`config.mk`:
```
export PLATFORM = asap7
export DESIGN_NAME = rr_mux_arbiter_4
export DESIGN_NICKNAME = d
export VERILOG_FILES = /design/src/rtl/rr_mux_arbiter_4.sv
export SDC_FILE = /design/constraint.sdc
export NUM_CORES = 1
export LEC_CHECK = 0
export BUFFER_PORTS_ARGS = -buffer_cell BUFx4_ASAP7_75t_R
export CORE_UTILIZATION = 30
export CORNER = TC
export CTS_CLUSTER_SIZE = 20
export DETAILED_ROUTE_END_ITERATION = 7
export PLACE_DENSITY = 0.6
export SLEW_MARGIN = 10
export SYNTH_ARGS = -nofsm -noshare
export SYNTH_HDL_FRONTEND = slang
export SYNTH_SLANG_ARGS = --single-unit
export TNS_END_PERCENT = 20
```
`constraint.sdc`:
```
# times in ps, capacitances in fF
create_clock -name clk -period 340 [get_ports clk]
set_clock_uncertainty 20 [all_clocks]
set_input_delay 17 -clock clk [delete_from_list [all_inputs] [get_ports clk]]
set_output_delay 17 -clock clk [all_outputs]
set_load 10 [all_outputs]
```
`src/rtl/rr_mux_arbiter_4.sv`:
```
// Round-robin arbiter sharing one 4:1 data mux among four valid/ready
// requesters, feeding a one-entry registered output stage with backpressure.
module rr_mux_arbiter_4 #(
  parameter int W = 4
) (
  input  logic         clk,
  input  logic         rst_n,
  input  logic [3:0]   in_valid,
  input  logic [W-1:0] in_data0,
  input  logic [W-1:0] in_data1,
  input  logic [W-1:0] in_data2,
  input  logic [W-1:0] in_data3,
  output logic [3:0]   in_ready,
  output logic         out_valid,
  output logic [W-1:0] out_data,
  output logic [1:0]   out_src,
  input  logic         out_ready
);

  logic [1:0]   ptr_q, ptr_d;
  logic         vld_q, vld_d;
  logic [W-1:0] data_q, data_d;
  logic [1:0]   src_q, src_d;

  logic         load_en;
  logic         any_req;
  logic         xfer;
  logic [1:0]   win;
  logic [1:0]   idx;
  logic [W-1:0] sel_data;

  assign load_en = !vld_q || out_ready;
  assign any_req = |in_valid;
  assign xfer    = load_en && any_req;

  // Highest offset first so the closest index to ptr overwrites last.
  always_comb begin
    win = 2'd0;
    idx = 2'd0;
    for (int k = 3; k >= 0; k--) begin
      idx = ptr_q + 2'(k);
      if (in_valid[idx]) win = idx;
    end
  end

  always_comb begin
    sel_data = in_data0;
    unique case (win)
      2'd0: sel_data = in_data0;
      2'd1: sel_data = in_data1;
      2'd2: sel_data = in_data2;
      2'd3: sel_data = in_data3;
    endcase
  end

  assign in_ready = xfer ? (4'b0001 << win) : 4'b0000;

  always_comb begin
    ptr_d  = ptr_q;
    vld_d  = vld_q;
    data_d = data_q;
    src_d  = src_q;
    if (xfer) begin
      vld_d  = 1'b1;
      data_d = sel_data;
      src_d  = win;
      ptr_d  = win + 2'd1;
    end else if (load_en) begin
      vld_d  = 1'b0;
    end
  end

  always_ff @(posedge clk or negedge rst_n) begin
    if (!rst_n) begin
      ptr_q  <= 2'd0;
      vld_q  <= 1'b0;
      data_q <= '0;
      src_q  <= 2'd0;
    end else begin
      ptr_q  <= ptr_d;
      vld_q  <= vld_d;
      data_q <= data_d;
      src_q  <= src_d;
    end
  end

  assign out_valid = vld_q;
  assign out_data  = data_q;
  assign out_src   = src_q;

endmodule

```
==> results of run 1 <==
==> flip-flops by register name, summed over array words and instances, names as in the netlist <==
register / cells
out_data: 4
ptr_q: 2
out_src: 2
out_valid: 1
==> cell usage after synthesis <==
master	number	area [sq um]
INVx1	14	0.6124
DFFASRHQNx1	9	3.412
NOR2x1	4	0.3499
OA21x2	3	0.3062
AO22x1	4	0.5249
AOI221x1	1	0.2041
XNOR2x2	1	0.1604
BUFx6f	2	0.2916
AO21x1	7	0.6124
BUFx3	1	0.08748
AO221x1	1	0.1458
AND4x1	8	0.8165
OR4x1	5	0.5103
AND3x1	7	0.6124
OA31x2	8	1.750
BUFx2	3	0.2187
AND2x2	7	0.6124
NAND2x1	3	0.2624
AOI21x1	1	0.1166
OR2x2	1	0.08748
OAI21x1	2	0.2333
TIEHIx1	1	0.04374
OA211x2	6	0.6998
==> final timing paths <==
path	end	slack, ps	from	cells after the start
max in group asynchronous	out_data[2]	278	rst_n	4
worst min-delay path	out_valid	3	out_ready	4
min in group asynchronous	out_src[0]	4	rst_n	4
worst min register to register	out_src[0]	37	out_src[0]	1
worst max register to register	ptr_q[1]	49	ptr_q[1]	6
worst max-delay path	in_ready[2]	11	ptr_q[1]	5
==> cells by family (layout without fill, tap and decap cells) <==
kind of cell	after synthesis	in the layout	synth area share
and+or+nand+nor	35	35	0.2566
xor gates and xnor gates	1	1	0.01266
other	1	9	0.003452
DFF	9	9	0.2693
AOI/OAI and AO/OA	33	33	0.3625
buffers and inverters	20	60	0.09551
==> layer usage <==
| metal | global-route usage | routed length (um) | vias up |
|---|---|---|---|
| M7 | 0 | 0 | - |
| M4 | 0.03514 | 39 | 15 |
| M2 | 0.1055 | 110 | 588 |
| M1 | - | - | 450 |
| M6 | 0 | 0 | 0 |
| M3 | 0.09899 | 131 | 66 |
| M5 | 0.02438 | 17 | 0 |
==> timing repair <==
item	in CTS	in global routing
endpoints found under the setup margin	2	2
hold endpoints to repair	10	0
pin swaps	1	1
hold buffers	4	0
setup buffers	1	2
gates resized for setup	0	0
==> tightest hold or removal path, cell delays in order <==
cell and delay, ps:
BUFx2 13, BUFx4 22, INVx1 7, AO21x1 19
==> through the flow <==
stage	hold slack, ps	power [mW]	worst slack [ps]
2_1_floorplan	-24.16	0.1828	45.55
3_3_place_gp	0.5008	0.2143	51.03
3_5_place_dp	0.1968	0.2157	42.05
4_1_cts	0.6395	0.2520	7.447
5_1_grt	2.230	0.2625	1.053
6_report	2.666	0.2538	11.08
==> final cells by class <==
class                           instances  area, sq um
Inverter                               14       0.6124
Multi-Input combinational cell         69        8.004
Sequential cell                         9        3.412
Fill cell                             241        21.62
Tie cell                                9       0.3937
Timing Repair Buffer                   42        4.097
Tap cell                               46        1.341
Clock buffer                            4       0.4228
==> cell usage in the layout (no fill, tap or decap) <==
master / count
OA211x2: 6
NAND2x1: 3
OAI21x1: 2
AO221x1: 1
XNOR2x2: 1
BUFx2: 7
BUFx3: 5
OR4x1: 5
AO21x1: 7
AND4x1: 8
BUFx4: 33
AO22x1: 4
BUFx10: 1
OR2x2: 1
TIEHIx1: 9
AOI21x1: 1
DFFASRHQNx1: 9
INVx1: 14
AOI221x1: 1
OA21x2: 3
AND3x1: 7
NOR2x1: 4
OA31x2: 8
AND2x2: 7
==> where the power goes <==
part / internal, mW / switching, mW
Combinational: 0.0687 / 0.0957
Sequential: 0.0460 / 0.0102
Clock: 0.0213 / 0.0119
Total: 0.136 / 0.118
==> reports/qor.yml, run 1 <==
fp.dieArea_sq_um: 72.22
portBuffers: 33
dp_hpwl_um: 242.8
max-cap-violations: 0
ant_nets: 0
fmax_mhz: 3040
grt_max_degree: 20
grt_pass1_wl_um: 475
grt_pass1_vias: 1103
synth_area_per_cell_sq_um: 0.1280
cp-start-kind: "flip-flop"
cts_buffer_depth: 2
post-route-util: 0.4582
setup_viol: 0
drtIter0Drc: 38
synth_warnings: 1
core_sq_um: 39.91
final_max_slew_viol_count: 0
cp.required_ps: 303
cts_buffers: 3
post_drt_wl_per_cell_um: 1.549
max-slew-margin-rel: 0.7658
pin_count: 34
min_period_over_period: 0.9674
cts.clk_slew.worst_paths_ps: 20
path_delay_family: "compound AO/OA/AOI/OAI gates"
cts_sinks: 9
syn_inst: 99
drc: 0
overflow: 0
h-tree-depth: 1
crit_type: "reg -> out"
synth_area_sq_um: 12.67
avgViaCountPerCell: 5.798
yosysSeqAreaShare: 0.2693
final.setup.tns_ps: 0
wirelength_um: 299
place_area_sq_um: 17.31
cts_tree: "done"
initial_utilization: 0.3175
hold_viol_final: 0
rsz0062_at_grt: "false"
final_layout_size_suffix_gt1_frac: 0.4898
drtPass1Iterations: 2
cp.buffers_inverters: 2
rows: 23
tightest_slew_ps: 74.95
place.gp.congestion: 0.4661
synth.distinct_cells: 23
area_delta_synth_final_pct: 44.30
final_cells: 193
placed_cells: 182
insertedDiodeCount: 0
endpoint_kind: "output port"
status: "completed"
hold_class: "in -> reg"
peakVddDrop_mv: 2.764
power_leakage_nw: 13.59
cts_root_buffer: "BUFx2"
layout.nets: 171
vias: 1119
slowest_stage: "DFFASRHQNx1"
period_needed_ps: 328.9
die_h_um: 8.498
design_area_sq_um: 18.28
p_per_area_mw_per_mm2: 13880
postSynthRegisterBits: 9
die_w_um: 8.498
worstPathMaxFanout: 8
track_usage: 0.05346
cp.arrival_ps: 292
worstSkewPairLatency_ps: 40
cp_cell_sequence: "BUFx3, AO21x1, AO221x1, AND2x2, BUFx4"
max_stage_delay_ps: 67
(Power assumes the default switching activity.)
==> run 2, diff against run 1 <==
--- a/config.mk
+++ b/config.mk
@@ -10,3 +10,2 @@
 export CORNER = TC
-export CTS_CLUSTER_SIZE = 20
 export DETAILED_ROUTE_END_ITERATION = 7
==> constraint.sdc (replaced) <==
# times in ps, capacitances in fF
create_clock -name clk -period 340 [get_ports clk]
set_clock_uncertainty 20 [all_clocks]
set_input_delay 68 -clock clk [delete_from_list [all_inputs] [get_ports clk]]
set_output_delay 68 -clock clk [all_outputs]
set_load 10 [all_outputs]
==> run 2 against run 1 <==
  * The flow now finishes with violations (setup timing)
  * Routed wire length fell by 3.0%
  * Final area rose by 6.1%
  * Largest power group unchanged
  * Count of clock-buffer cells in the layout did not move
  * Critical path depth did not move
  * Clock power fell by 32%
  * Setup slack got worse by 20 ps
  * Via count fell by 0.89%
  * Hold slack improved by 3.4 ps
==> reports/qor.yml, run 2 (synthesis gave the netlist of run 1 again) <==
core_sq_um: 39.91  # unchanged
area_delta_synth_final_pct: 53.16
rsz0062_at_grt: "true"
cts_tree: "done"
grt_max_degree: 14  # -30%
layout_common_cells: "BUFx4, BUFx3, INVx1, DFFASRHQNx1, TIEHIx1"
final.setup.worst_slack_ps: -9.093  # -20.17 ps
violations: "setup timing"
track_usage: 0.05304  # -0.0004129
layout_commonest_cell: "BUFx4"
hold_viol_final: 0  # unchanged
post_drt_wl_per_cell_um: 1.429  # -7.8%
wirelength_um: 290  # -3.0%
worstSkewPairLatency_ps: 39  # about the same
reg2reg_depth: 6  # unchanged
drc: 0  # unchanged
avgViaCountPerCell: 5.463  # -5.8%
hold_class: "in -> async"
max_stage_delay_ps: 74  # +7 ps
cts_buffer_depth: 2  # unchanged
final_layout_size_suffix_gt1_frac: 0.5350  # +0.04524
worstPathMaxFanout: 3  # -5
status: "finished with violations"
cts_sinks: 9  # unchanged
place.gp.congestion: 0.4670  # +0.19%
r2r_end: "out_data[2]"
largest_reg_flops: 4  # unchanged
final.setup.tns_ps: -28.15  # -28.15 ps
grt_pass1_vias: 1132  # +2.6%
min_period_over_period: 1.027  # +0.05932
fp.dieArea_sq_um: 72.22  # unchanged
hold_buffers: 0  # -4
h-tree-depth: 1  # unchanged
cts.clk_slew.worst_paths_ps: 18  # -2 ps
top_layer: "M5"
layout.nets: 181  # +5.8%
r2r_slack_ps: 54  # +5 ps
rows: 23  # unchanged
overflow: 0  # unchanged
drtPass1Iterations: 4  # +2
num-fill-cells: 237  # -1.7%
tightest_slew_ps: 44.81  # -30.14 ps
cp_cell_sequence: "AND2x2, AO21x2, AO221x1, AND2x2, BUFx6f"
setup_viol: 4  # +4
vias: 1109  # -0.89%
insertedDiodeCount: 0  # unchanged
slowest_stage: "DFFASRHQNx1"
cp.arrival_ps: 261  # -31 ps
portBuffers: 33  # unchanged
die_w_um: 8.498  # unchanged
post-route-util: 0.4863  # +0.02813
cts_buffers: 3  # unchanged
peakVddDrop_mv: 2.704  # -2.2%
wl_m2_um: 109  # -0.91%
initial_utilization: 0.3175  # unchanged
pin_count: 34  # unchanged
crit_type: "reg -> out"
fmax_mhz: 2865  # -5.8%
drtIter0Drc: 9  # -76%
ant_nets: 0  # unchanged
crit_top_cell: "AND2x2"
endpoint: "in_ready[2]"
holdWs_ps: 6.035  # +3.369 ps
timing.rr.start: "ptr_q[1]"
cp-start-kind: "flip-flop"
cp.buffers_inverters: 1  # -1
cp.depth: 5  # unchanged
grt_pass1_wl_um: 475  # unchanged
max-slew-margin-rel: 0.8600  # +0.09419
final_max_slew_viol_count: 0  # unchanged
cts_root_buffer: "BUFx2"
max-cap-violations: 0  # unchanged
wl_m3_um: 135  # +3.1%
power_uw: 260.9  # +2.8%
p_per_area_mw_per_mm2: 13440  # -3.2%
path_delay_family: "flip-flops"
die_h_um: 8.498  # unchanged
dp_hpwl_um: 259.3  # +6.8%
cp.required_ps: 252  # -51 ps
route.m4.wl_um: 30  # -23%
power_leakage_nw: 15.38  # +13%
period_needed_ps: 349.1  # +20.17 ps
crit_start: "ptr_q[1]"
endpoint_kind: "output port"
## run 2: cell types whose count changed in the layout (fill, tap and decap cells not counted), sizes merged
cell	change
BUF	+10
## run 2: area by class of cell
cell class | count | area, sq um | share of cell area
multi-input combinational | 69 | 8.019 | 0.4132
timing repair buffer | 52 | 5.322 | 0.2742
sequential | 9 | 3.412 | 0.1758
tap | 46 | 1.341 | 0.06912
inverter | 14 | 0.6269 | 0.03231
tie | 9 | 0.3937 | 0.02029
clock buffer | 4 | 0.2916 | 0.01503
## run 2: metal layers
| metal | up-vias | track usage |
|---|---|---|
| M1 | 470 | - |
| M2 | 568 | 0.1056 |
| M3 | 56 | 0.1036 |
| M4 | 15 | 0.02561 |
| M5 | 0 | 0.02563 |
| M6 | 0 | 0 |
| M7 | - | 0 |
## run 2: report_power, final
part	internal [mW]	leakage (nW)	switching [mW]	total, mW
Clock	0.0119	0.273	0.0106	0.0225
Combinational	0.0835	13.5	0.0995	0.183
Sequential	0.0461	1.61	0.00930	0.0554
## run 2: per-stage QoR
step                      cells  cell area, sq um  setup WS (ps)
after detailed placement    197             18.68         -1.796
after global placement      197             18.68         -1.690
final                       203             19.41         -9.093
after CTS                   203             19.41         -9.476
after global routing        203             19.41         -15.76
after floorplan             107             13.02         -7.018
## run 2: worst reg2reg max path, delay by kind of cell (launching register included)
| family | cells | stage delay, ps |
|---|---|---|
| compound gates | 3 | 98 |
| buf+inv | 2 | 52 |
| flops | 1 | 74 |
| simple gates | 1 | 35 |
## run 2: what timing repair did
item,4_1_cts,5_1_grt
endpoints found under the setup margin,4,4
pin swaps,4,1
resized for setup,11,0
setup buffers,2,0
## run 2: how the worst min path moves through the flow
stage | startpoint | endpoint | slack, ps | cells after the start
2_1_floorplan | rst_n | out_data[0] | 27 | 0
3_3_place_gp | out_src[0] | out_src[0] | 37 | 1
3_5_place_dp | out_src[0] | out_src[0] | 37 | 1
4_1_cts | rst_n | out_src[0] | 6 | 1
5_1_grt | rst_n | out_src[0] | 5 | 1
6_report | rst_n | ptr_q[0] | 6 | 1
==> run 3, diff against run 2 <==
--- a/constraint.sdc
+++ b/constraint.sdc
@@ -5,2 +5,2 @@
 set_output_delay 68 -clock clk [all_outputs]
-set_load 10 [all_outputs]
+set_load 0.5 [all_outputs]
==> run 3 against run 2 <==
  * The run still ends with setup timing unresolved
  * Critical path depth did not move
  * Routed wire length fell by 1.0%
  * First-iteration DRC count fell by 44%
  * Final area fell by 0.53%
  * Flip-flop and latch count did not move
  * Via count rose by 3.2%
  * Critical endpoint unchanged
  * Non-clock buffer count fell by 1
==> reports/qor.yml, run 3 (synthesis gave the netlist of run 1 again) <==
status: "finished with violations"
violations: "setup timing"
layout_commonest_cell: "BUFx4"
cts.clk_slew.worst_paths_ps: 17  # about the same
cts_root_buffer: "BUFx2"
reg2reg_depth: 8  # +2
die_h_um: 8.498  # unchanged
place_area_sq_um: 18.39  # -1.6%
avgViaCountPerCell: 5.668  # +3.8%
cp-start-kind: "flip-flop"
crit_type: "reg -> out"
post_drt_wl_per_cell_um: 1.421  # -0.54%
worstPathMaxFanout: 3  # unchanged
h-tree-depth: 1  # unchanged
rows: 23  # unchanged
place.gp.congestion: 0.4709  # +0.84%
die_w_um: 8.498  # unchanged
cts_buffer_depth: 2  # unchanged
hold_class: "in -> async"
grt_pass1_vias: 1130  # -0.18%
power_leakage_nw: 15.19  # -1.3%
overflow: 0  # unchanged
peakVddDrop_mv: 2.424  # -10%
final_layout_size_suffix_gt1_frac: 0.5321  # -0.002981
power_uw: 220.3  # -16%
pin_count: 34  # unchanged
endpoint_kind: "output port"
fp.dieArea_sq_um: 72.22  # unchanged
cp.required_ps: 252  # about the same
drtIter0Drc: 5  # -4
tightest_slew_ps: 46.48  # +1.672 ps
core_sq_um: 39.91  # unchanged
grt_pass1_wl_um: 483  # +1.7%
seqCellArea_sq_um: 3.412  # unchanged
p_per_area_mw_per_mm2: 11410  # -15%
cts_tree: "done"
drc: 0  # unchanged
min_period_over_period: 1.003  # -0.02416
multi_input_area_sq_um: 8.019  # unchanged
dp_slack_ps: 5.554  # +7.350 ps
final.setup.worst_slack_ps: -0.8779  # +8.215 ps
design_area_sq_um: 19.30  # -0.53%
final.setup.tns_ps: -1.408  # +26.74 ps
final_max_slew_viol_count: 0  # unchanged
cts_buffers: 3  # unchanged
num-fill-cells: 223  # -5.9%
max-cap-violations: 0  # unchanged
worstSkewPairLatency_ps: 38  # about the same
fmax_mhz: 2934  # +2.4%
period_needed_ps: 340.9  # -8.215 ps
hold_viol_final: 0  # unchanged
post-route-util: 0.4837  # -0.002558
max-slew-margin-rel: 0.8547  # -0.005226
layout_common_cells: "BUFx4, BUFx3, INVx1, DFFASRHQNx1, TIEHIx1"
insertedDiodeCount: 0  # unchanged
portBuffers: 33  # unchanged
drtPass1Iterations: 2  # -2
rsz0062_at_grt: "true"
layout.nets: 180  # -0.55%
wirelength_um: 287  # -1.0%
track_usage: 0.05367  # +0.0006277
cts_sinks: 9  # unchanged
vias: 1145  # +3.2%
largest_reg_flops: 4  # unchanged
setup_viol: 2  # -2
initial_utilization: 0.3175  # unchanged
ant_nets: 0  # unchanged
grt_max_degree: 20  # +6
area_delta_synth_final_pct: 52.36
dp_hpwl_um: 250.7  # -3.3%
cp.arrival_ps: 253  # -8 ps
[run 3: cell count changes in the layout (fill, tap and decap cells not counted), sizes merged]
| cell | delta |
|---|---|
| BUF | -1 |
[run 3: through the flow]
stage,hold slack [ps],std cells
after global placement,36.81,193
after detailed placement,37.10,193
after CTS,6.305,202
after floorplan,26.84,107
after global routing,4.728,202
final,6.774,202
[run 3: worst max-delay path: stages (launching register included)]
cell	delay [ps]
DFFASRHQNx1	74
AND2x2	32
AO21x2	29
AO221x1	37
AND2x2	25
BUFx6f	16
[run 3: layer usage]
| metal | track usage | routed length, um |
|---|---|---|
| M6 | 0 | 0 |
| M7 | 0 | 0 |
| M2 | 0.1040 | 102 |
| M3 | 0.1050 | 133 |
| M4 | 0.03097 | 35 |
| M5 | 0.02375 | 15 |
[run 3: layout make-up]
type | count | area share
multi-input combinational | 69 | 0.4154
tie | 9 | 0.02039
clock buffer | 4 | 0.01511
tap | 46 | 0.06949
inverter | 14 | 0.03248
timing repair buffer | 51 | 0.2704
sequential | 9 | 0.1767
[run 3: report_power, final]
group / internal [mW] / leakage, nW / switching (mW) / total [mW]
clock network: 0.0119 / 0.273 / 0.0105 / 0.0224
registers: 0.0461 / 1.61 / 0.00927 / 0.0553
logic: 0.0845 / 13.3 / 0.0581 / 0.143
total: 0.142 / 15.2 / 0.0778 / 0.220
[run 3: final timing paths]
check / from / end / slack [ps]
max: ptr_q[1] / in_ready[2] / -0.9
min reg2reg: out_src[0] / out_src[0] / 37
min: rst_n / out_src[0] / 7
min in group clk: out_src[0] / out_src[0] / 37
max reg2reg: ptr_q[1] / out_data[3] / 47
max in group asynchronous: rst_n / out_data[2] / 279
[run 3: timing repair]
item / 4_1_cts / 5_1_grt
pin swaps: 8 / 1
setup buffers: 5 / 0
gates resized for setup: 8 / 0
hold buffers: 0 / 0
setup endpoints to repair: 4 / 4
